This design was run with modified .lib files in place of the original ASAP7 PDK's. Gate delays, capacitances and power were changed (see the excerpt below), so these are not the results of the original ASAP7. The PDK's .lef, .gds and wire RC files are unchanged.

### config.mk
export PLATFORM = asap7
export DESIGN_NAME = pattern_player
export DESIGN_NICKNAME = d
export VERILOG_FILES = /design/src/rtl/drum_pkg.sv /design/src/rtl/gate_timer.sv /design/src/rtl/pattern_player.sv
export SDC_FILE = /design/constraint.sdc
export NUM_CORES = 1
export LEC_CHECK = 0
export BUFFER_PORTS_ARGS = -buffer_cell BUFx4_ASAP7_75t_R
export CAP_MARGIN = 0
export CORE_MARGIN = 2
export CORE_UTILIZATION = 37
export CORNER = TC
export DETAILED_ROUTE_END_ITERATION = 16
export PLACE_DENSITY = 0.61
export SLEW_MARGIN = 15
export SYNTH_ARGS = -nofsm -noshare
export SYNTH_HDL_FRONTEND = slang
export SYNTH_HIERARCHICAL = 1
export SYNTH_MINIMUM_KEEP_SIZE = 0
export SYNTH_SLANG_ARGS = --single-unit
export TC_NLDM_LIB_FILES = /design/modified/asap7sc7p5t_AO_RVT_TT_nldm_211120.lib /design/modified/asap7sc7p5t_INVBUF_RVT_TT_nldm_220122.lib /design/modified/asap7sc7p5t_OA_RVT_TT_nldm_211120.lib /design/modified/asap7sc7p5t_SIMPLE_RVT_TT_nldm_211120.lib /design/modified/asap7sc7p5t_SEQ_RVT_TT_nldm_220123.lib
### constraint.sdc
# times in ps, capacitances in fF
create_clock -name clock -period 1292 [get_ports clock]
set_clock_uncertainty 20 [all_clocks]
set_input_delay 258.4 -clock clock [delete_from_list [all_inputs] [get_ports clock]]
set_output_delay 258.4 -clock clock [all_outputs]
set_load 2 [all_outputs]
### src/rtl/drum_pkg.sv
// Shared definitions for the drum voice blocks: bar geometry, player states and tempo floor.
package drum_pkg;

   localparam int unsigned STEPS          = 8;
   localparam int unsigned STEP_W         = $clog2(STEPS);
   localparam int unsigned MIN_PERIOD_DEF = 4;

   typedef enum logic {
      IDLE = 1'b0,
      PLAY = 1'b1
   } player_state_t;

endpackage

### src/rtl/gate_timer.sv
// Retriggerable down-counter: a load pulse starts a gate of len cycles, beginning in the load cycle.
module gate_timer #(
   parameter int unsigned LEN_W = 10
) (
   input  logic             clock,
   input  logic             reset,
   input  logic             clear_i,
   input  logic             load_i,
   input  logic [LEN_W-1:0] len_i,
   output logic             gate_o
);

   logic [LEN_W-1:0] count_q, count_d;
   logic             gate_q;

   // Clear beats load so a stop always silences the voice.
   always_comb begin
      count_d = count_q;
      if (clear_i) begin
         count_d = '0;
      end else if (load_i) begin
         count_d = len_i;
      end else if (count_q != '0) begin
         count_d = count_q - LEN_W'(1);
      end
   end

   always_ff @(posedge clock or negedge reset) begin
      if (!reset) begin
         count_q <= '0;
         gate_q  <= 1'b0;
      end else begin
         count_q <= count_d;
         gate_q  <= (count_d != '0);
      end
   end

   assign gate_o = gate_q;

endmodule

### src/rtl/pattern_player.sv
// Plays an 8-step pattern at a programmable tempo: beat square wave, per-step hit trigger and gate.
module pattern_player
   import drum_pkg::*;
#(
   parameter int unsigned PER_W       = 26,
   parameter int unsigned MIN_PERIOD  = MIN_PERIOD_DEF,
   parameter int unsigned GATE_CYCLES = 1000
) (
   input  logic              clock,
   input  logic              reset,
   input  logic              run,
   input  logic              restart,
   input  logic [PER_W-1:0]  step_period,
   input  logic [STEPS-1:0]  seq,
   output logic              beat,
   output logic [STEP_W-1:0] step_idx,
   output logic              trig,
   output logic              gate,
   output logic              playing
);

   localparam int unsigned       GATE_W    = $clog2(GATE_CYCLES + 1);
   localparam logic [PER_W-1:0]  MIN_P     = PER_W'(MIN_PERIOD);
   localparam logic [STEP_W-1:0] LAST_STEP = STEP_W'(STEPS - 1);

   player_state_t     state_q, state_d;
   logic [PER_W-1:0]  phase_q, phase_d;
   logic [PER_W-1:0]  period_q, period_d;
   logic [STEP_W-1:0] step_q, step_d;
   logic              beat_q, beat_d;
   logic              trig_q, trig_d;
   logic              playing_q, playing_d;
   logic [PER_W-1:0]  clamped;
   logic [STEP_W-1:0] next_step;
   logic              start;

   always_ff @(posedge clock or negedge reset) begin
      if (!reset) begin
         state_q   <= IDLE;
         phase_q   <= '0;
         period_q  <= MIN_P;
         step_q    <= LAST_STEP;
         beat_q    <= 1'b0;
         trig_q    <= 1'b0;
         playing_q <= 1'b0;
      end else begin
         state_q   <= state_d;
         phase_q   <= phase_d;
         period_q  <= period_d;
         step_q    <= step_d;
         beat_q    <= beat_d;
         trig_q    <= trig_d;
         playing_q <= playing_d;
      end
   end

   // Registers hold the values of the cycle being entered, so a step start shows phase 0, beat high
   // and the sampled hit together.
   always_comb begin
      clamped   = (step_period < MIN_P) ? MIN_P : step_period;
      state_d   = state_q;
      phase_d   = phase_q;
      period_d  = period_q;
      step_d    = step_q;
      beat_d    = beat_q;
      trig_d    = 1'b0;
      playing_d = playing_q;
      start     = 1'b0;
      next_step = step_q;
      case (state_q)
         IDLE: begin
            if (run) begin
               state_d   = PLAY;
               start     = 1'b1;
               next_step = LAST_STEP;
            end
         end
         PLAY: begin
            if (!run) begin
               state_d   = IDLE;
               phase_d   = '0;
               step_d    = LAST_STEP;
               beat_d    = 1'b0;
               playing_d = 1'b0;
            end else if (restart) begin
               start     = 1'b1;
               next_step = LAST_STEP;
            end else if (phase_q == period_q - PER_W'(1)) begin
               start     = 1'b1;
               next_step = step_q - STEP_W'(1);
            end else begin
               phase_d = phase_q + PER_W'(1);
               beat_d  = (phase_d < (period_q >> 1));
            end
         end
      endcase
      // Tempo and pattern are only sampled here, so mid-step edits land on the next step.
      if (start) begin
         phase_d   = '0;
         period_d  = clamped;
         step_d    = next_step;
         beat_d    = ((clamped >> 1) != '0);
         trig_d    = seq[next_step];
         playing_d = 1'b1;
      end
   end

   gate_timer #(
      .LEN_W (GATE_W)
   ) u_gate_timer (
      .clock   (clock),
      .reset   (reset),
      .clear_i (state_d == IDLE),
      .load_i  (trig_d),
      .len_i   (GATE_W'(GATE_CYCLES)),
      .gate_o  (gate)
   );

   assign beat     = beat_q;
   assign step_idx = step_q;
   assign trig     = trig_q;
   assign playing  = playing_q;

endmodule

### asap7_excerpts/config.mk
# From asap7/config.mk (excerpt)
# A value set with ?= is a default, which the design's own settings replace.
export DONT_USE_CELLS          = *x1p*_ASAP7* *xp*_ASAP7*
export DONT_USE_CELLS          += SDF* ICG*
export IO_PLACER_H             ?= M4
export IO_PLACER_V             ?= M5
export MIN_ROUTING_LAYER       ?= M2
export MIN_CLK_ROUTING_LAYER   ?= M4
export MAX_ROUTING_LAYER       ?= M7
### asap7_excerpts/tech.lef
# From asap7/lef/asap7_tech_1x_201209.lef (excerpt)
LAYER M1
  TYPE ROUTING ;
  DIRECTION VERTICAL ;
  PITCH 0.036 ;
  WIDTH 0.018 ;
END M1
LAYER M2
  TYPE ROUTING ;
  DIRECTION HORIZONTAL ;
  WIDTH 0.018 ;
  PITCH 0.045 0.036 ;
END M2
LAYER M3
  TYPE ROUTING ;
  DIRECTION VERTICAL ;
  PITCH 0.036 ;
  WIDTH 0.018 ;
END M3
LAYER M4
  TYPE ROUTING ;
  DIRECTION HORIZONTAL ;
  PITCH 0.048 ;
  WIDTH 0.024 ;
END M4
LAYER M5
  TYPE ROUTING ;
  DIRECTION VERTICAL ;
  PITCH 0.048 ;
  WIDTH 0.024 ;
END M5
LAYER M6
  TYPE ROUTING ;
  DIRECTION HORIZONTAL ;
  PITCH 0.064 ;
  WIDTH 0.032 ;
END M6
LAYER M7
  TYPE ROUTING ;
  DIRECTION VERTICAL ;
  PITCH 0.064 ;
  WIDTH 0.032 ;
  TYPE ROUTING ;
  DIRECTION VERTICAL ;
END M7
# From asap7/lef/asap7sc7p5t_28_R_1x_220121a.lef (excerpt)
SITE asap7sc7p5t
  CLASS CORE ;
  SIZE 0.054 BY 0.270 ;
END asap7sc7p5t
### asap7_excerpts/setRC.tcl
# From asap7/setRC.tcl (excerpt)
# Resistance in kohm and capacitance in fF, per um of wire. Final timing uses extracted values instead.
set_layer_rc -layer M2 -resistance 4.62311E-02 -capacitance 1.84542E-01
set_layer_rc -layer M3 -resistance 3.63251E-02 -capacitance 1.53955E-01
set_layer_rc -layer M4 -resistance 2.03083E-02 -capacitance 1.89434E-01
set_layer_rc -layer M5 -resistance 1.93005E-02 -capacitance 1.71593E-01
set_layer_rc -layer M6 -resistance 1.18619E-02 -capacitance 1.76146E-01
set_layer_rc -layer M7 -resistance 1.25311E-02 -capacitance 1.47030E-01
set_wire_rc -signal -resistance 3.23151E-02 -capacitance 1.73323E-01
set_wire_rc -clock -resistance 5.13971E-02 -capacitance 1.44549E-01
### asap7_excerpts/modified/cells.lib
/* modified .lib: these are not the original PDK's values */
/* An excerpt, not the whole library; the values are the modified ones that the flow read. Cells:
   for some kinds of gate, the type with the most instances after synthesis of the first run. It
   also covers part of the worst setup path after layout of the first run. Delay tables are given
   for some arcs of that path, cut to the rows and columns near its slews and loads. Where several
   tables fit an arc's edges, the slowest sets its delay; tables that set no delay on this path are
   left out. Further tables are examples, with their first few index points only. Units and nominal
   conditions, the same in each file, are given once. Other cells, attributes and tables are
   omitted. */
/* /design/modified/asap7sc7p5t_AO_RVT_TT_nldm_211120.lib (modified) */
library (asap7sc7p5t_AO_RVT_TT_nldm_211120) {
  delay_model : table_lookup;
  capacitive_load_unit (1,ff);
  leakage_power_unit : "1pW";
  time_unit : "1ps";
  voltage_unit : "1V";
  nom_voltage : 0.7;
  lu_table_template (delay_template_7x7_x1) {
    variable_1 : input_net_transition;
    variable_2 : total_output_net_capacitance;
  }
  cell (AO21x1_ASAP7_75t_R) {
    area : 0.08748;
    leakage_power () {
      value : 160.16;
    }
    pin (Y) {
      direction : output;
      function : "(A1 * A2) + (B)";
      max_capacitance : 46.08;
      timing () {
        related_pin : "B";
        timing_sense : positive_unate;
        timing_type : combinational;
        when : "(!A1 * A2)";
        cell_rise (delay_template_7x7_x1) {
          index_1 ("10, 20");
          index_2 ("0.72, 1.44");
          values ( \
            "15.2043, 18.2332", \
            "18.1133, 21.1514" \
          );
        }
      }
    }
    pin (A1) {
      direction : input;
      capacitance : 0.394778;
    }
    pin (A2) {
      direction : input;
      capacitance : 0.404714;
    }
    pin (B) {
      direction : input;
      capacitance : 0.405223;
    }
  }
}
/* /design/modified/asap7sc7p5t_INVBUF_RVT_TT_nldm_220122.lib (modified) */
library (asap7sc7p5t_INVBUF_RVT_TT_nldm_211120) {
  lu_table_template (delay_template_7x7_x1) {
    variable_1 : input_net_transition;
    variable_2 : total_output_net_capacitance;
  }
  power_lut_template (power_template_7x7_x1) {
    variable_1 : input_transition_time;
    variable_2 : total_output_net_capacitance;
  }
  cell (BUFx2_ASAP7_75t_R) {
    area : 0.0729;
    leakage_power () {
      value : 181.447;
    }
    pin (Y) {
      direction : output;
      function : "A";
      max_capacitance : 92.16;
      internal_power () {
        related_pin : "A";
        rise_power (power_template_7x7_x1) {
          index_1 ("5, 10");
          index_2 ("1.44, 2.88, 5.76");
          values ( \
            "0.161627, 0.169357, 0.176336", \
            "0.158238, 0.165325, 0.173229" \
          );
        }
      }
    }
    pin (A) {
      direction : input;
      capacitance : 0.395366;
    }
  }
  cell (BUFx3_ASAP7_75t_R) {
    area : 0.08748;
    pin (Y) {
      direction : output;
      function : "A";
      max_capacitance : 92.16;
      timing () {
        related_pin : "A";
        timing_sense : positive_unate;
        timing_type : combinational;
        cell_rise (delay_template_7x7_x1) {
          index_1 ("80, 160");
          index_2 ("23.04, 46.08, 92.16");
          values ( \
            "61.5852, 91.4421, 151.249", \
            "71.1608, 101.123, 161.18" \
          );
        }
      }
    }
    pin (A) {
      direction : input;
      capacitance : 0.465897;
    }
  }
  cell (INVx1_ASAP7_75t_R) {
    area : 0.04374;
    leakage_power () {
      value : 69.0644;
    }
    pin (Y) {
      direction : output;
      function : "!A";
      max_capacitance : 46.08;
      timing () {
        related_pin : "A";
        timing_sense : negative_unate;
        timing_type : combinational;
        cell_rise (delay_template_7x7_x1) {
          index_1 ("5, 10");
          index_2 ("0.72, 1.44, 2.88");
          values ( \
            "8.77208, 12.4984, 19.7809", \
            "11.0482, 14.7522, 21.9874" \
          );
        }
      }
    }
    pin (A) {
      direction : input;
      capacitance : 0.570334;
    }
  }
}
/* /design/modified/asap7sc7p5t_OA_RVT_TT_nldm_211120.lib (modified) */
library (asap7sc7p5t_OA_RVT_TT_nldm_211120) {
  lu_table_template (delay_template_7x7_x1) {
    variable_1 : input_net_transition;
    variable_2 : total_output_net_capacitance;
  }
  cell (OA211x2_ASAP7_75t_R) {
    area : 0.11664;
    pin (Y) {
      direction : output;
      function : "(A1 * B * C) + (A2 * B * C)";
      max_capacitance : 92.16;
      timing () {
        related_pin : "C";
        timing_sense : positive_unate;
        timing_type : combinational;
        when : "(A1 * A2 * B)";
        cell_fall (delay_template_7x7_x1) {
          index_1 ("40, 80");
          index_2 ("1.44, 2.88, 5.76");
          values ( \
            "55.7469, 60.3032, 67.5266", \
            "71.7823, 76.4127, 83.649" \
          );
        }
      }
    }
    pin (A1) {
      direction : input;
      capacitance : 0.473449;
    }
    pin (A2) {
      direction : input;
      capacitance : 0.501401;
    }
    pin (B) {
      direction : input;
      capacitance : 0.381998;
    }
    pin (C) {
      direction : input;
      capacitance : 0.39232;
    }
  }
  cell (OA21x2_ASAP7_75t_R) {
    area : 0.10206;
    leakage_power () {
      value : 160.04;
    }
    pin (Y) {
      direction : output;
      function : "(A1 * B) + (A2 * B)";
      max_capacitance : 92.16;
    }
    pin (A1) {
      direction : input;
      capacitance : 0.538043;
    }
    pin (A2) {
      direction : input;
      capacitance : 0.567344;
    }
    pin (B) {
      direction : input;
      capacitance : 0.555474;
    }
  }
}
/* /design/modified/asap7sc7p5t_SIMPLE_RVT_TT_nldm_211120.lib (modified) */
library (asap7sc7p5t_SIMPLE_RVT_TT_nldm_211120) {
  lu_table_template (delay_template_7x7_x1) {
    variable_1 : input_net_transition;
    variable_2 : total_output_net_capacitance;
  }
  power_lut_template (power_template_7x7_x1) {
    variable_1 : input_transition_time;
    variable_2 : total_output_net_capacitance;
  }
  cell (AND3x1_ASAP7_75t_R) {
    area : 0.08748;
    leakage_power () {
      value : 69.5244;
    }
    pin (Y) {
      direction : output;
      function : "(A * B * C)";
      max_capacitance : 46.08;
    }
    pin (A) {
      direction : input;
      capacitance : 0.418726;
    }
    pin (B) {
      direction : input;
      capacitance : 0.392641;
    }
    pin (C) {
      direction : input;
      capacitance : 0.392126;
    }
  }
  cell (AND5x2_ASAP7_75t_R) {
    area : 0.2916;
    pin (Y) {
      direction : output;
      function : "(A * B * C * D * E)";
      max_capacitance : 368.64;
      timing () {
        related_pin : "C";
        timing_sense : positive_unate;
        timing_type : combinational;
        cell_rise (delay_template_7x7_x1) {
          index_1 ("10, 20, 40");
          index_2 ("5.76, 11.52");
          values ( \
            "49.0335, 62.1607", \
            "51.1995, 64.3256", \
            "55.0268, 68.1517" \
          );
        }
      }
    }
    pin (A) {
      direction : input;
      capacitance : 0.708165;
    }
    pin (B) {
      direction : input;
      capacitance : 0.673769;
    }
    pin (C) {
      direction : input;
      capacitance : 0.694251;
    }
    pin (D) {
      direction : input;
      capacitance : 0.672809;
    }
    pin (E) {
      direction : input;
      capacitance : 0.663803;
    }
  }
  cell (MAJx2_ASAP7_75t_R) {
    area : 0.13122;
    leakage_power () {
      value : 259.566;
    }
    pin (Y) {
      direction : output;
      function : "(A * B) + (A * C) + (B * C)";
      max_capacitance : 92.16;
      timing () {
        related_pin : "A";
        timing_sense : positive_unate;
        timing_type : combinational;
        cell_rise (delay_template_7x7_x1) {
          index_1 ("5, 10, 20");
          index_2 ("1.44, 2.88");
          values ( \
            "17.0091, 20.0273", \
            "18.1669, 21.1791", \
            "20.7058, 23.7062" \
          );
        }
      }
    }
    pin (A) {
      direction : input;
      capacitance : 0.651404;
    }
    pin (B) {
      direction : input;
      capacitance : 1.2292;
    }
    pin (C) {
      direction : input;
      capacitance : 1.04532;
    }
  }
  cell (NAND2x1_ASAP7_75t_R) {
    area : 0.08748;
    leakage_power () {
      value : 69.339;
    }
    pin (Y) {
      direction : output;
      function : "(!A) + (!B)";
      max_capacitance : 46.08;
      timing () {
        related_pin : "A";
        timing_sense : negative_unate;
        timing_type : combinational;
        cell_rise (delay_template_7x7_x1) {
          index_1 ("5, 10, 20");
          index_2 ("0.72, 1.44");
          values ( \
            "10.3771, 13.3413", \
            "12.0925, 15.154", \
            "15.7507, 18.7545" \
          );
        }
      }
    }
    pin (A) {
      direction : input;
      capacitance : 0.742637;
    }
    pin (B) {
      direction : input;
      capacitance : 0.742748;
    }
  }
  cell (NOR2x1_ASAP7_75t_R) {
    area : 0.08748;
    leakage_power () {
      value : 78.7803;
    }
    pin (Y) {
      direction : output;
      function : "(!A * !B)";
      max_capacitance : 46.08;
      timing () {
        related_pin : "A";
        timing_sense : negative_unate;
        timing_type : combinational;
        cell_fall (delay_template_7x7_x1) {
          index_1 ("40, 80, 160");
          index_2 ("1.44, 2.88");
          values ( \
            "29.4665, 37.6071", \
            "39.4074, 50.6499", \
            "53.397, 68.6943" \
          );
        }
      }
    }
    pin (A) {
      direction : input;
      capacitance : 0.981333;
    }
    pin (B) {
      direction : input;
      capacitance : 0.996836;
    }
  }
  cell (OR3x1_ASAP7_75t_R) {
    area : 0.08748;
    leakage_power () {
      value : 65.1991;
    }
    pin (Y) {
      direction : output;
      function : "(A) + (B) + (C)";
      max_capacitance : 46.08;
    }
    pin (A) {
      direction : input;
      capacitance : 0.502783;
    }
    pin (B) {
      direction : input;
      capacitance : 0.470103;
    }
    pin (C) {
      direction : input;
      capacitance : 0.470346;
    }
  }
  cell (OR4x1_ASAP7_75t_R) {
    area : 0.10206;
    pin (Y) {
      direction : output;
      function : "(A) + (B) + (C) + (D)";
      max_capacitance : 46.08;
      timing () {
        related_pin : "B";
        timing_sense : positive_unate;
        timing_type : combinational;
        cell_fall (delay_template_7x7_x1) {
          index_1 ("5, 10");
          index_2 ("0.72, 1.44, 2.88");
          values ( \
            "28.1572, 31.4932, 36.9152", \
            "28.9913, 32.3359, 37.7439" \
          );
        }
      }
    }
    pin (A) {
      direction : input;
      capacitance : 0.506749;
    }
    pin (B) {
      direction : input;
      capacitance : 0.469077;
    }
    pin (C) {
      direction : input;
      capacitance : 0.46561;
    }
    pin (D) {
      direction : input;
      capacitance : 0.482147;
    }
  }
  cell (TIEHIx1_ASAP7_75t_R) {
    area : 0.04374;
    leakage_power () {
      value : 0.911906;
    }
    pin (H) {
      direction : output;
      function : "1";
    }
  }
  cell (XNOR2x1_ASAP7_75t_R) {
    area : 0.17496;
    pin (Y) {
      direction : output;
      function : "(A * B) + (!A * !B)";
      max_capacitance : 46.08;
      timing () {
        related_pin : "B";
        timing_sense : positive_unate;
        timing_type : combinational;
        when : "A";
        cell_rise (delay_template_7x7_x1) {
          index_1 ("20, 40, 80");
          index_2 ("0.72, 1.44");
          values ( \
            "28.3077, 30.8233", \
            "32.9364, 35.5623", \
            "40.0134, 42.7356" \
          );
        }
      }
    }
    pin (A) {
      direction : input;
      capacitance : 1.26123;
    }
    pin (B) {
      direction : input;
      capacitance : 1.25857;
    }
  }
  cell (XNOR2x2_ASAP7_75t_R) {
    area : 0.16038;
    leakage_power () {
      value : 267.287;
    }
    pin (Y) {
      direction : output;
      function : "(A * B) + (!A * !B)";
      max_capacitance : 92.16;
      internal_power () {
        related_pin : "B";
        when : "!A";
        rise_power (power_template_7x7_x1) {
          index_1 ("5, 10");
          index_2 ("1.44, 2.88, 5.76");
          values ( \
            "0.60232, 0.611961, 0.621434", \
            "0.59745, 0.606691, 0.615818" \
          );
        }
      }
    }
    pin (A) {
      direction : input;
      capacitance : 0.807304;
    }
    pin (B) {
      direction : input;
      capacitance : 0.780489;
    }
  }
}
/* /design/modified/asap7sc7p5t_SEQ_RVT_TT_nldm_220123.lib (modified) */
library (asap7sc7p5t_SEQ_RVT_TT_nldm_220123) {
  lu_table_template (delay_template_7x7) {
    variable_1 : input_net_transition;
    variable_2 : total_output_net_capacitance;
  }
  power_lut_template (passive_power_template_7x1) {
    variable_1 : input_transition_time;
  }
  cell (DFFASRHQNx1_ASAP7_75t_R) {
    area : 0.37908;
    leakage_power () {
      value : 349.152;
    }
    pin (QN) {
      direction : output;
      function : "IQN";
      max_capacitance : 46.08;
      timing () {
        related_pin : "CLK";
        timing_sense : non_unate;
        timing_type : rising_edge;
        cell_rise (delay_template_7x7) {
          index_1 ("20, 40");
          index_2 ("2.88, 5.76, 11.52, 23.04");
          values ( \
            "65.8883, 79.1452, 101.986, 145.082", \
            "71.1279, 84.3886, 107.207, 150.451" \
          );
        }
      }
    }
    pin (CLK) {
      direction : input;
      capacitance : 0.374948;
      internal_power () {
        when : "(!D * !RESETN * !SETN * !QN)";
        rise_power (passive_power_template_7x1) {
          index_1 ("5, 10, 20");
          values ( \
            "0.226962, 0.224492, 0.220344" \
          );
        }
      }
    }
    pin (D) {
      direction : input;
      capacitance : 0.45496;
    }
    pin (RESETN) {
      direction : input;
      capacitance : 0.59923;
    }
    pin (SETN) {
      direction : input;
      capacitance : 0.874355;
    }
    ff (IQN,IQNN) {
      clear : "!SETN";
      clocked_on : "CLK";
      next_state : "!D";
      preset : "!RESETN";
    }
  }
}
The following results are with the modified .lib, not the original.
Use of the excerpt's cells after synthesis of the first run
{"lib_cell": "BUFx2", "n": 90, "total_area_um2": 6.561}
{"lib_cell": "DFFASRHQNx1", "n": 70, "total_area_um2": 26.536}
{"lib_cell": "AO21x1", "n": 63, "total_area_um2": 5.511}
{"lib_cell": "INVx1", "n": 52, "total_area_um2": 2.274}
{"lib_cell": "NOR2x1", "n": 39, "total_area_um2": 3.412}
{"lib_cell": "XNOR2x2", "n": 37, "total_area_um2": 5.934}
{"lib_cell": "AND3x1", "n": 32, "total_area_um2": 2.799}
{"lib_cell": "OR3x1", "n": 32, "total_area_um2": 2.799}
{"lib_cell": "NAND2x1", "n": 25, "total_area_um2": 2.187}
{"lib_cell": "OA21x2", "n": 22, "total_area_um2": 2.245}
{"lib_cell": "OA211x2", "n": 15, "total_area_um2": 1.750}
{"lib_cell": "OR4x1", "n": 14, "total_area_um2": 1.429}
{"lib_cell": "BUFx3", "n": 5, "total_area_um2": 0.437}
{"lib_cell": "XNOR2x1", "n": 3, "total_area_um2": 0.525}
{"lib_cell": "MAJx2", "n": 3, "total_area_um2": 0.394}
{"lib_cell": "AND5x2", "n": 2, "total_area_um2": 0.583}
{"lib_cell": "TIEHIx1", "n": 2, "total_area_um2": 0.087}
{"lib_cell": "other types (32)", "n": 194, "total_area_um2": 23.984}
{"lib_cell": "total", "n": 700, "total_area_um2": 89.448}

Slew, load and delay along the final worst setup path of the first run
Extracted parasitics: loads include the wires, and delays are computed at the effective capacitance, not at the whole load.
{"block": "layout_launch", "path_type": "reg-to-reg", "launch_clk_at_ps": 59.5}
{"lib_cell": "DFFASRHQNx1", "pins": "CLK to QN", "edges": "rise to rise", "wire_delay_in_ps": 0.0, "input_transition_ps": 21.2, "load_fF": 7.26, "arc_delay_ps": 85.2}
{"lib_cell": "AND4x1", "pins": "B to Y", "edges": "rise to rise", "wire_delay_in_ps": 0.4, "input_transition_ps": 73.3, "load_fF": 7.78, "arc_delay_ps": 72.4}
{"lib_cell": "AND3x1", "pins": "A to Y", "edges": "rise to rise", "wire_delay_in_ps": 1.8, "input_transition_ps": 78.5, "load_fF": 5.72, "arc_delay_ps": 59.2}
{"lib_cell": "AND4x1", "pins": "C to Y", "edges": "rise to rise", "wire_delay_in_ps": 0.7, "input_transition_ps": 58.3, "load_fF": 1.37, "arc_delay_ps": 41.4}
{"lib_cell": "XNOR2x1", "pins": "B to Y", "edges": "rise to rise", "wire_delay_in_ps": 0.1, "input_transition_ps": 21.1, "load_fF": 1.42, "arc_delay_ps": 31.0}
{"lib_cell": "AND5x1", "pins": "E to Y", "edges": "rise to rise", "wire_delay_in_ps": 0.1, "input_transition_ps": 26.3, "load_fF": 0.91, "arc_delay_ps": 44.2}
{"lib_cell": "AND5x2", "pins": "C to Y", "edges": "rise to rise", "wire_delay_in_ps": 0.1, "input_transition_ps": 17.9, "load_fF": 4.79, "arc_delay_ps": 47.9}
{"lib_cell": "OA21x2", "pins": "A2 to Y", "edges": "rise to rise", "wire_delay_in_ps": 1.3, "input_transition_ps": 32.1, "load_fF": 18.66, "arc_delay_ps": 69.0}
{"lib_cell": "BUFx3", "pins": "A to Y", "edges": "rise to rise", "wire_delay_in_ps": 2.2, "input_transition_ps": 104.6, "load_fF": 29.71, "arc_delay_ps": 69.8}
{"lib_cell": "OA211x2", "pins": "A2 to Y", "edges": "rise to rise", "wire_delay_in_ps": 3.9, "input_transition_ps": 98.0, "load_fF": 0.45, "arc_delay_ps": 47.9}
{"lib_cell": "AO21x1", "pins": "B to Y", "edges": "rise to rise", "wire_delay_in_ps": 0.0, "input_transition_ps": 13.9, "load_fF": 0.48, "arc_delay_ps": 15.3}
{"lib_cell": "AND4x1", "pins": "C to Y", "edges": "rise to rise", "wire_delay_in_ps": 0.0, "input_transition_ps": 9.5, "load_fF": 0.58, "arc_delay_ps": 29.2}
{"lib_cell": "OR3x1", "pins": "B to Y", "edges": "rise to rise", "wire_delay_in_ps": 0.0, "input_transition_ps": 13.2, "load_fF": 5.33, "arc_delay_ps": 28.1}
{"lib_cell": "NOR2x1", "pins": "A to Y", "edges": "rise to fall", "wire_delay_in_ps": 1.7, "input_transition_ps": 43.4, "load_fF": 2.81, "arc_delay_ps": 38.1}
{"lib_cell": "OA211x2", "pins": "C to Y", "edges": "fall to fall", "wire_delay_in_ps": 0.4, "input_transition_ps": 73.9, "load_fF": 0.59, "arc_delay_ps": 66.6}
{"lib_cell": "OR2x2", "pins": "B to Y", "edges": "fall to fall", "wire_delay_in_ps": 0.0, "input_transition_ps": 15.4, "load_fF": 0.59, "arc_delay_ps": 19.5}
{"lib_cell": "OR4x1", "pins": "B to Y", "edges": "fall to fall", "wire_delay_in_ps": 0.0, "input_transition_ps": 6.8, "load_fF": 0.51, "arc_delay_ps": 27.4}
{"block": "layout_path_end", "t_arrival_ps": 864.7, "required_ps": 1327.1, "slack_ps": 462.4}

The following results are with the modified .lib, not the original.
==> impl_results.rst, run 1 <==
.. list-table::
   :header-rows: 1

   * - Metric
     - Value
   * - Run status
     - finished, final reports clean
   * - Vertical die dimension
     - 19.5 microns
   * - HP Class
     - reg -> reg
   * - Dpl ws
     - 473 ps
   * - Maximum fanout count along the critical path
     - 37
   * - Fraction of registers with async set or reset after synthesis
     - 100%
   * - Worst path most repeated cell
     - AND4x1
   * - Achievable clock frequency
     - 1210 MHz
   * - Layer carrying the most global-route usage
     - M2
   * - I/O pin count
     - 45
   * - Routed wirelength normalized by instance count
     - 2.17 microns
   * - Worst-case reg-to-reg path depth
     - 16
   * - Stage delay of the slowest cell on the critical path
     - 85 ps
   * - Max Buffers Root-to-Sink
     - 2
   * - Reg-to-reg slack, setup
     - 462 ps
   * - Most area-hungry cell type in the Yosys netlist
     - DFFASRHQNx1
   * - RSZ-0062 raised after global routing
     - false
   * - Count of placed standard cells including taps
     - 838
   * - Net count, final
     - 775
   * - Synthesized area per cell
     - 0.128 sq um
   * - Core outline area
     - 234 sq um
   * - Endpoint kind of the worst setup timing path
     - flip-flop
   * - Total leakage power
     - 71.2 nW
   * - Via count
     - 6408
   * - ANT nets after route
     - 0
   * - Total wirelength of the detailed-routed design
     - 1860 microns
   * - H-Tree Depth
     - 3
   * - Library cell used as clock root buffer
     - BUFx4
   * - Biggest area contributors in the synthesized netlist
     - DFFASRHQNx1, BUFx2, XNOR2x2
   * - Final instance count without filler cells
     - 854
   * - Global-route M4 utilization
     - 1.92%
   * - Routability congestion estimate from global placement
     - 0.557
   * - Flop and latch count out of synthesis
     - 70
   * - All-layer global routing usage
     - 5.75%
   * - Global-route wire length before repair
     - 2870 microns
   * - Starting DRC count in detailed routing
     - 231
   * - R2R Path End
     - u_gate_timer/gate_o$_DFF_PN0_
   * - Worst Hold Endpoint
     - step_idx[2]$_DFFE_PN1P_
   * - Share of the cycle needed by the critical path after routing
     - 64.2%
   * - Count of buffers from port buffering
     - 44
   * - Via count of the first global-routing pass
     - 5521
   * - Worst setup path category
     - reg -> reg
   * - Most used standard cell by instance count after synthesis
     - BUFx2
   * - Post-route DRC violation count
     - 0
   * - Power per standard cell area
     - 1870 nW/um^2
   * - Post-detail-place hpwl
     - 1380 microns
   * - Post-CTS clock slew at the launch and capture registers of the worst setup and hold paths
     - 22 ps
   * - Number of clock sinks seen by CTS
     - 70
   * - Total of hold buffers inserted after clock tree synthesis
     - 0
   * - Maximum vdd ir drop
     - 547 uV
   * - Worst-path cell chain
     - AND4x1, AND3x1, AND4x1, XNOR2x1, AND5x1, AND5x2, OA21x2, BUFx3, OA211x2, AO21x1, AND4x1, OR3x1, NOR2x1, OA211x2, OR2x2, OR4x1
   * - Worst skew pair latency
     - 60 ps
   * - Initial core utilization
     - 38.3%
   * - Area Growth Syn to Fin
     - 5.48%
   * - Die ar.
     - 382 sq um
   * - Final antenna diode count
     - 0
   * - Largest net degree at the start of global routing
     - 71
   * - Number of setup violations in the final report
     - 0
   * - Final worst path period need
     - 830 ps
   * - Register area share after synthesis
     - 29.7%
   * - Hold violation total from the final report
     - 0
   * - Slew at the pin closest to its max-slew limit
     - 186 ps
   * - Count of final max-slew check failures
     - 0
   * - Area share of the largest cell type after synthesis
     - 29.7%
   * - Predominant post-synthesis flop cell
     - DFFASRHQNx1
   * - Post-synth top cells
     - BUFx2, DFFASRHQNx1, AO21x1, INVx1, NOR2x1
   * - Fraction of final layout cells sized beyond drive strength 1
     - 27.4%
   * - Synth warn
     - 33
   * - Slowest-stage cell, CP
     - DFFASRHQNx1
   * - Required time of the worst setup path
     - 1327 ps
   * - Hold path cells
     - 1
   * - TritonCTS Buffers
     - 9
   * - M3 Track Usage GR
     - 10.2%
   * - Synthesized instance count
     - 700
   * - Accumulated negative setup slack
     - 0 ps
   * - Hold Startpoint
     - step_idx[2]$_DFFE_PN1P_
   * - Startpoint types
     - flip-flop
   * - M2 Resource Use GR
     - 14.7%
   * - Number of standard-cell rows in the floorplan
     - 56
   * - Floorplan die width
     - 19.5 microns
   * - Endpoint arrival time on the critical path
     - 865 ps
   * - Largest delay contributor family on the critical path
     - simple AND/OR/NAND/NOR gates
   * - Vias per inst
     - 7.50
   * - First-pass detailed-route iteration total
     - 3
   * - Number of distinct standard cells referenced by the synthesized netlist
     - 49
   * - Maximum capacitance violations
     - 0
   * - PnR worst setup slack
     - 462 ps
   * - Bufs and invs on worst path
     - 1
   * - Total gr overflow
     - 0
   * - Reg-to-reg critical path startpoint
     - period_q[1]$_DFFE_PN0P_
   * - Rel. slew slack
     - 41.9%
   * - Postcts setup bufs
     - 0
   * - Number of resized instances in the post-cts repair step
     - 0
   * - Cell area after technology mapping
     - 89.4 sq um
   * - TritonCTS clock tree
     - done
[worst max-delay path by stage]
stage                            startpoint                       endpoint  cells after the start
finish              period_q[1]$_DFFE_PN0P_  u_gate_timer/gate_o$_DFF_PN0_                     16
global route        period_q[1]$_DFFE_PN0P_  u_gate_timer/gate_o$_DFF_PN0_                     16
CTS                 period_q[1]$_DFFE_PN0P_  u_gate_timer/gate_o$_DFF_PN0_                     16
detailed placement  period_q[1]$_DFFE_PN0P_  u_gate_timer/gate_o$_DFF_PN0_                     16
global placement    period_q[1]$_DFFE_PN0P_  u_gate_timer/gate_o$_DFF_PN0_                     16
floorplan                               run  u_gate_timer/gate_o$_DFF_PN0_                     13
[stage by stage]
step | utilization, % | hold slack [ps] | power [mW] | cell area [sq um]
global route | 40.4 | 34.9 | 0.184 | 94.3
finish | 40.4 | 32.1 | 0.177 | 94.3
CTS | 40.4 | 32.3 | 0.177 | 94.3
global placement | 39.8 | 32.2 | 0.140 | 92.8
floorplan | - | 30.5 | 0.138 | 93.1
detailed placement | 39.8 | 32.7 | 0.140 | 92.8
[state kept, by name, summed over array words and instances, names as in the netlist]
signal                count
phase_q                  26
period_q                 26
trig                      1
playing                   1
u_gate_timer/gate_o       1
step_idx                  3
beat                      1
state_q                   1
u_gate_timer/count_q     10
[layer usage]
metal  vias to the layer above  part of all wire (%)  wire [microns]
M1                        2410                     -               -
M2                        3619                    45             827
M3                         354                    44             821
M4                          25                   9.4             174
M5                           0                   1.8              33
M6                           0                     0               0
M7                           -                     0               0
[logic make-up after synthesis]
family	synth area share (%)
other	0.147
flip-flops	29.7
adder cells (fa/ha/maj)	0.440
AND/OR/NAND/NOR	24.5
XOR/XNOR	9.39
AO/OA/AOI/OAI	24.2
buffers and inverters	11.7
[power breakdown]
part           switching [mW]  leakage (nW)  internal [mW]
logic                  0.0287          55.3         0.0502
clock network          0.0212          2.31         0.0163
registers              0.0127          13.6         0.0474
[layout make-up]
type	instances	area [sq um]
multi-input cells	471	52.3
flip-flops and latches	70	26.5
inverters	53	2.33
clock buffers	11	1.15
repair buffers	45	4.58
fillers	1205	139
clock inverters	5	0.365
well taps	112	3.27
tie cells	87	3.81
[worst reg2reg max path, stage by stage, from the launching register on]
cell and delay, ps:
DFFASRHQNx1 85, AND4x1 73, AND3x1 61, AND4x1 42, XNOR2x1 31, AND5x1 44
AND5x2 48, OA21x2 70, BUFx3 72, OA211x2 52, AO21x1 15, AND4x1 29
OR3x1 28, NOR2x1 40, OA211x2 67, OR2x2 20, OR4x1 28
[placed cells by master, fill, tap and decap left out, drive strengths merged, types with 15 or more instances in the layout]
cell       synthesis  routed
AO32              25      25
AOI21             17      17
OAI21             21      21
OR3               32      32
NAND2             25      25
TIEHI              2      80
AO21              63      63
AND3              34      34
XNOR2             40      40
INV               53      58
NOR2              39      39
OA21              22      22
OR2               16      16
BUF              103      56
DFFASRHQN         70      70
OA211             15      15
AND2              23      23
No activity file was read; power rests on OpenSTA's default activity.
==> run 2, diff against run 1 <==
--- a/config.mk
+++ b/config.mk
@@ -11,7 +11,7 @@
 export CORE_UTILIZATION = 37
 export CORNER = TC
 export DETAILED_ROUTE_END_ITERATION = 16
-export PLACE_DENSITY = 0.61
+export PLACE_DENSITY = 0.63
 export SLEW_MARGIN = 15
 export SYNTH_ARGS = -nofsm -noshare
 export SYNTH_HDL_FRONTEND = slang
==> constraint.sdc (replaced) <==
# times in ps, capacitances in fF
create_clock -name clock -period 760 [get_ports clock]
set_clock_uncertainty 20 [all_clocks]
set_input_delay 152 -clock clock [delete_from_list [all_inputs] [get_ports clock]]
set_output_delay 152 -clock clock [all_outputs]
set_load 2 [all_outputs]
The following results are with the modified .lib, not the original.
==> run 2 against run 1 <==
First-iteration DRC count fell by 11%; total power rose by 75%; final cell count stayed put; core utilization increased by 0.14 points; critical path depth fell by 1; non-clock buffer count grew 1; worst setup slack lost 400 ps; register-to-register slack worse by 400 ps; fmax rose by 19%; combinational power is 70% higher.
==> impl_results.rst, run 2 (synthesized netlist as in run 1, its figures left out) <==
.. list-table::
   :header-rows: 1

   * - Metric
     - Value
   * - Via count of the first global-routing pass
     - 5451
   * - Most common cell after layout, fill and taps aside
     - TIEHIx1
   * - Total gr overflow
     - 0
   * - Slew at the pin closest to its max-slew limit
     - 157 ps
   * - Total leakage power
     - 72.0 nW
   * - Number of standard-cell rows in the floorplan
     - 56
   * - I/O pin count
     - 45
   * - Routed wirelength normalized by instance count
     - 2.12 microns
   * - Post-detail-place hpwl
     - 1370 microns
   * - Endpoint kind of the worst setup timing path
     - flip-flop
   * - Largest net degree at the start of global routing
     - 71
   * - Postcts setup bufs
     - 0
   * - H-Tree Depth
     - 3
   * - TritonCTS clock tree
     - done
   * - M2 Resource Use GR
     - 14.4%
   * - Maximum capacitance violations
     - 0
   * - Layer carrying the most global-route usage
     - M2
   * - Highest-count cells in the layout ignoring fill and taps
     - TIEHIx1, DFFASRHQNx1, AO21x1, BUFx4, INVx1
   * - Share of the cycle needed by the critical path after routing
     - 91.5%
   * - M3 Track Usage GR
     - 10.1%
   * - Endpoint arrival time on the critical path
     - 732 ps
   * - Count of final max-slew check failures
     - 0
   * - Maximum vdd ir drop
     - 1100 uV
   * - Via count
     - 6281
   * - Rel. slew slack
     - 50.8%
   * - Max Buffers Root-to-Sink
     - 2
   * - Total wirelength of the detailed-routed design
     - 1810 microns
   * - RSZ-0062 raised after global routing
     - false
   * - Sum of internal, switching and leakage power
     - 0.309 mW
   * - First-pass detailed-route iteration total
     - 4
   * - Vertical die dimension
     - 19.5 microns
   * - Hold violation total from the final report
     - 0
   * - Starting DRC count in detailed routing
     - 206
   * - All-layer global routing usage
     - 5.66%
   * - Library cell used as clock root buffer
     - BUFx4
   * - Final worst path period need
     - 696 ps
   * - Final design utilization
     - 40.5%
   * - Area Growth Syn to Fin
     - 5.85%
   * - Net count, final
     - 776
   * - Required time of the worst setup path
     - 797 ps
   * - Post-route DRC violation count
     - 0
   * - Vias per inst
     - 7.35
   * - Number of setup violations in the final report
     - 0
   * - Die ar.
     - 382 sq um
   * - Worst setup path category
     - reg -> reg
   * - Global-route wire length before repair
     - 2850 microns
   * - Fraction of final layout cells sized beyond drive strength 1
     - 27.4%
   * - Number of clock sinks seen by CTS
     - 70
   * - Count of fill cells added during filler insertion
     - 1146
   * - Floorplan die width
     - 19.5 microns
   * - Accumulated negative setup slack
     - 0 ps
   * - TritonCTS Buffers
     - 9
   * - Biggest registers after layout
     - period_q: 26 flops, phase_q: 26 flops, u_gate_timer/count_q: 10 flops
   * - Number of resized instances in the post-cts repair step
     - 0
   * - HP Class
     - reg -> reg
   * - Startpoint types
     - flip-flop
   * - Post-CTS clock slew at the launch and capture registers of the worst setup and hold paths
     - 22 ps
   * - Count of buffers from port buffering
     - 44
   * - Worst skew pair latency
     - 61 ps
   * - Routability congestion estimate from global placement
     - 0.558
   * - Initial core utilization
     - 38.3%
   * - Final instance count without filler cells
     - 854
   * - ANT nets after route
     - 0
   * - Final antenna diode count
     - 0
   * - Power per standard cell area
     - 3260 nW/um^2
   * - Core outline area
     - 234 sq um
   * - Total of hold buffers inserted after clock tree synthesis
     - 0
   * - Run status
     - finished, final reports clean
   * - Count of placed standard cells including taps
     - 839
   * - Achievable clock frequency
     - 1440 MHz
   * - Global-route M4 utilization
     - 2.00%
   * - Maximum fanout count along the critical path
     - 11
==> run 2: worst paths after layout <==
kind | from | end | slack [ps] | cells after the start
min reg2reg | step_idx[2]$_DFFE_PN1P_ | step_idx[2]$_DFFE_PN1P_ | 33 | 1
max in group asynchronous | reset | period_q[2]$_DFFE_PN1P_ | 544 | 1
min in group asynchronous | reset | phase_q[18]$_DFFE_PN0P_ | 95 | 1
max | period_q[1]$_DFFE_PN0P_ | u_gate_timer/gate_o$_DFF_PN0_ | 64 | 15
max reg2reg | period_q[1]$_DFFE_PN0P_ | u_gate_timer/gate_o$_DFF_PN0_ | 64 | 15
min | step_idx[2]$_DFFE_PN1P_ | step_idx[2]$_DFFE_PN1P_ | 33 | 1
==> run 2: power breakdown <==
| group | total, mW | internal (mW) | switching (mW) |
|---|---|---|---|
| clock | 0.0726 | 0.0379 | 0.0347 |
| combinational | 0.134 | 0.0855 | 0.0483 |
| sequential | 0.102 | 0.0805 | 0.0217 |
==> run 2: metal layers <==
| layer | routed length (microns) | share of wire [%] |
|---|---|---|
| M7 | 0 | 0 |
| M6 | 0 | 0 |
| M5 | 30 | 1.7 |
| M4 | 170 | 9.4 |
| M3 | 810 | 45 |
| M2 | 798 | 44 |
==> run 2: cell type report <==
cell class                 instances  area, sq um  share of cell area (%)
timing repair buffer              46         4.67                    4.93
tie                               87         3.81                    4.02
clock inverter                     2        0.146                   0.154
inverter                          53         2.33                    2.46
clock buffer                      13         1.62                    1.71
sequential                        70         26.5                    28.0
multi-input combinational        471         52.3                    55.3
tap                              112         3.27                    3.45
==> run 2: critical path, stage by stage (launching register included) <==
cell and delay, ps:
DFFASRHQNx1 85, AND4x1 72, AND3x1 58, AND4x1 41
XNOR2x1 31, AND5x1 44, AND5x2 49, OA21x2 39
OA211x2 32, AO21x1 15, AND4x1 29, OR3x1 29
NOR2x1 39, OA211x2 58, OR2x2 19, OR4x1 28
==> run 2: stage by stage <==
step           area, sq um  worst slack [ps]  hold WS, ps
2_1_floorplan         93.1               144         30.5
3_3_place_gp          92.9              74.9         32.0
3_5_place_dp          92.9              69.4         34.2
4_1_cts               94.7              68.2         33.8
5_1_grt               94.7              44.3         35.1
6_report              94.7              64.4         33.2
==> run 3, diff against run 2 <==
--- a/config.mk
+++ b/config.mk
@@ -12,6 +12,7 @@
 export CORNER = TC
 export DETAILED_ROUTE_END_ITERATION = 16
 export PLACE_DENSITY = 0.63
+export RECOVER_POWER = 50
 export SLEW_MARGIN = 15
 export SYNTH_ARGS = -nofsm -noshare
 export SYNTH_HDL_FRONTEND = slang
The following results are with the modified .lib, not the original.
==> run 3 against run 2 <==
Wire length stayed put; register-to-register slack hardly changed; total power hardly changed; clock power hardly changed; highest routed layer unchanged; die area stayed put; non-clock buffer count stayed put; design area hardly changed; via count stayed put; fmax stayed put; sequential power hardly changed.
==> impl_results.rst, run 3 (synthesized netlist as in run 1, its figures left out) <==
.. list-table::
   :header-rows: 1

   * - Metric
     - Value
   * - Run status
     - finished, final reports clean
   * - Worst setup startpoint
     - period_q[1]$_DFFE_PN0P_
   * - Rel. slew slack
     - 15.5%
   * - Sum of internal, switching and leakage power
     - 0.309 mW
   * - Post-route DRC violation count
     - 0
   * - Most common cell after layout, fill and taps aside
     - TIEHIx1
   * - ANT nets after route
     - 0
   * - Number of clock sinks seen by CTS
     - 70
   * - Number of resized instances in the post-cts repair step
     - 0
   * - Postcts setup bufs
     - 0
   * - Post-detail-place hpwl
     - 1370 microns
   * - Bufs and invs on worst path
     - 0
   * - Startpoint types
     - flip-flop
   * - Total leakage power
     - 71.9 nW
   * - I/O pin count
     - 45
   * - Total of hold buffers inserted after clock tree synthesis
     - 0
   * - First-pass detailed-route iteration total
     - 4
   * - Vias per inst
     - 7.35
   * - Count of final max-slew check failures
     - 0
   * - HP Class
     - reg -> reg
   * - Hold Startpoint
     - step_idx[2]$_DFFE_PN1P_
   * - H-Tree Depth
     - 3
   * - Count of placed standard cells including taps
     - 839
   * - Post-CTS clock slew at the launch and capture registers of the worst setup and hold paths
     - 22 ps
   * - Stage delay of the slowest cell on the critical path
     - 85 ps
   * - Max Buffers Root-to-Sink
     - 2
   * - Count of buffers from port buffering
     - 44
   * - Die ar.
     - 382 sq um
   * - R2R Path End
     - u_gate_timer/gate_o$_DFF_PN0_
   * - All-layer global routing usage
     - 5.66%
   * - Largest delay contributor family on the critical path
     - simple AND/OR/NAND/NOR gates
   * - Worst-case reg-to-reg path depth
     - 15
   * - RSZ-0062 raised after global routing
     - false
   * - Final design utilization
     - 40.5%
   * - Reg-to-reg critical path startpoint
     - period_q[1]$_DFFE_PN0P_
   * - Worst slack on hold paths
     - 33.2 ps
   * - Via count
     - 6281
   * - Initial core utilization
     - 38.3%
   * - Critical path depth in cells
     - 15
   * - Endpoint kind of the worst setup timing path
     - flip-flop
   * - Floorplan die width
     - 19.5 microns
   * - Starting DRC count in detailed routing
     - 206
   * - Maximum capacitance violations
     - 0
   * - Hold violation total from the final report
     - 0
   * - Share of the cycle needed by the critical path after routing
     - 91.5%
   * - Achievable clock frequency
     - 1440 MHz
   * - M2 WL
     - 798 microns
   * - Area Growth Syn to Fin
     - 5.82%
   * - Accumulated negative setup slack
     - 0 ps
   * - Vertical die dimension
     - 19.5 microns
   * - Wire length on M3
     - 810 microns
   * - Amount of wire on M4 after detailed routing
     - 170 microns
   * - TritonCTS clock tree
     - done
   * - Power per standard cell area
     - 3260 nW/um^2
   * - Maximum fanout count along the critical path
     - 11
   * - Core outline area
     - 234 sq um
   * - Highest-count cells in the layout ignoring fill and taps
     - TIEHIx1, DFFASRHQNx1, AO21x1, INVx1, BUFx4
   * - Via count of the first global-routing pass
     - 5451
   * - End point of the critical path
     - u_gate_timer/gate_o$_DFF_PN0_
   * - Maximum vdd ir drop
     - 1100 uV
   * - Total wirelength of the detailed-routed design
     - 1810 microns
   * - Number of setup violations in the final report
     - 0
   * - Final worst path period need
     - 696 ps
   * - Library cell used as clock root buffer
     - BUFx4
   * - Routed wirelength normalized by instance count
     - 2.12 microns
   * - Largest net degree at the start of global routing
     - 71
   * - Worst path most repeated cell
     - AND4x1
   * - Worst setup path category
     - reg -> reg
   * - Required time of the worst setup path
     - 797 ps
   * - Final instance count without filler cells
     - 854
   * - Reg-to-reg slack, setup
     - 64 ps
   * - Number of standard-cell rows in the floorplan
     - 56
   * - Total gr overflow
     - 0
   * - Endpoint arrival time on the critical path
     - 732 ps
   * - Worst-path cell chain
     - AND4x1, AND3x1, AND4x1, XNOR2x1, AND5x1, AND5x2, OA21x2, OA211x2, AO21x1, AND4x1, OR3x1, NOR2x1, OA211x2, OR2x2, OR4x1
   * - Slew at the pin closest to its max-slew limit
     - 271 ps
   * - Global-route wire length before repair
     - 2850 microns
   * - Net count, final
     - 776
   * - TritonCTS Buffers
     - 9
   * - Final antenna diode count
     - 0
   * - Slowest-stage cell, CP
     - DFFASRHQNx1
   * - Fraction of final layout cells sized beyond drive strength 1
     - 27.4%
   * - Routability congestion estimate from global placement
     - 0.558
   * - Biggest registers after layout
     - period_q: 26 flops, phase_q: 26 flops, u_gate_timer/count_q: 10 flops
   * - Worst skew pair latency
     - 61 ps
-- run 3: changes by cell type in the layout (fill, tap and decap cells not counted) --
| cell | previous run | this run |
|---|---|---|
| BUFx2 | 2 | 3 |
| BUFx4 | 53 | 52 |
-- run 3: worst min path at each step --
stage                                   end  slack (ps)  cells after the start
finish              step_idx[2]$_DFFE_PN1P_          33                      1
global route        step_idx[2]$_DFFE_PN1P_          35                      1
CTS                 step_idx[2]$_DFFE_PN1P_          34                      1
detailed placement  step_idx[2]$_DFFE_PN1P_          34                      1
global placement    step_idx[2]$_DFFE_PN1P_          32                      1
floorplan           step_idx[2]$_DFFE_PN1P_          31                      1
-- run 3: final cells by class --
type,count,area (sq um)
timing repair buffer,46,4.64
multi-input combinational,471,52.3
clock inverter,2,0.146
clock buffer,13,1.62
tie,87,3.81
tap,112,3.27
inverter,53,2.33
fill,1145,139
sequential,70,26.5
-- run 3: per-stage QoR --
step / setup slack [ps] / cell area [sq um]
2_1_floorplan: 144 / 93.1
3_3_place_gp: 74.9 / 92.9
3_5_place_dp: 69.4 / 92.9
4_1_cts: 68.2 / 94.7
5_1_grt: 44.3 / 94.7
6_report: 64.4 / 94.7
-- run 3: layer usage --
metal	vias to the layer above	GRT usage (%)	share of wire (%)
M7	-	0	0
M1	2409	-	-
M4	27	2.00	9.4
M3	321	10.1	45
M2	3524	14.4	44
M6	0	0	0
M5	0	1.24	1.7
-- run 3: where the power goes --
part	internal, mW	switching, mW	total, mW	leakage [nW]
clock network	0.0379	0.0347	0.0726	2.95
logic	0.0854	0.0483	0.134	55.4
registers	0.0806	0.0217	0.102	13.6
total	0.204	0.105	0.309	71.9
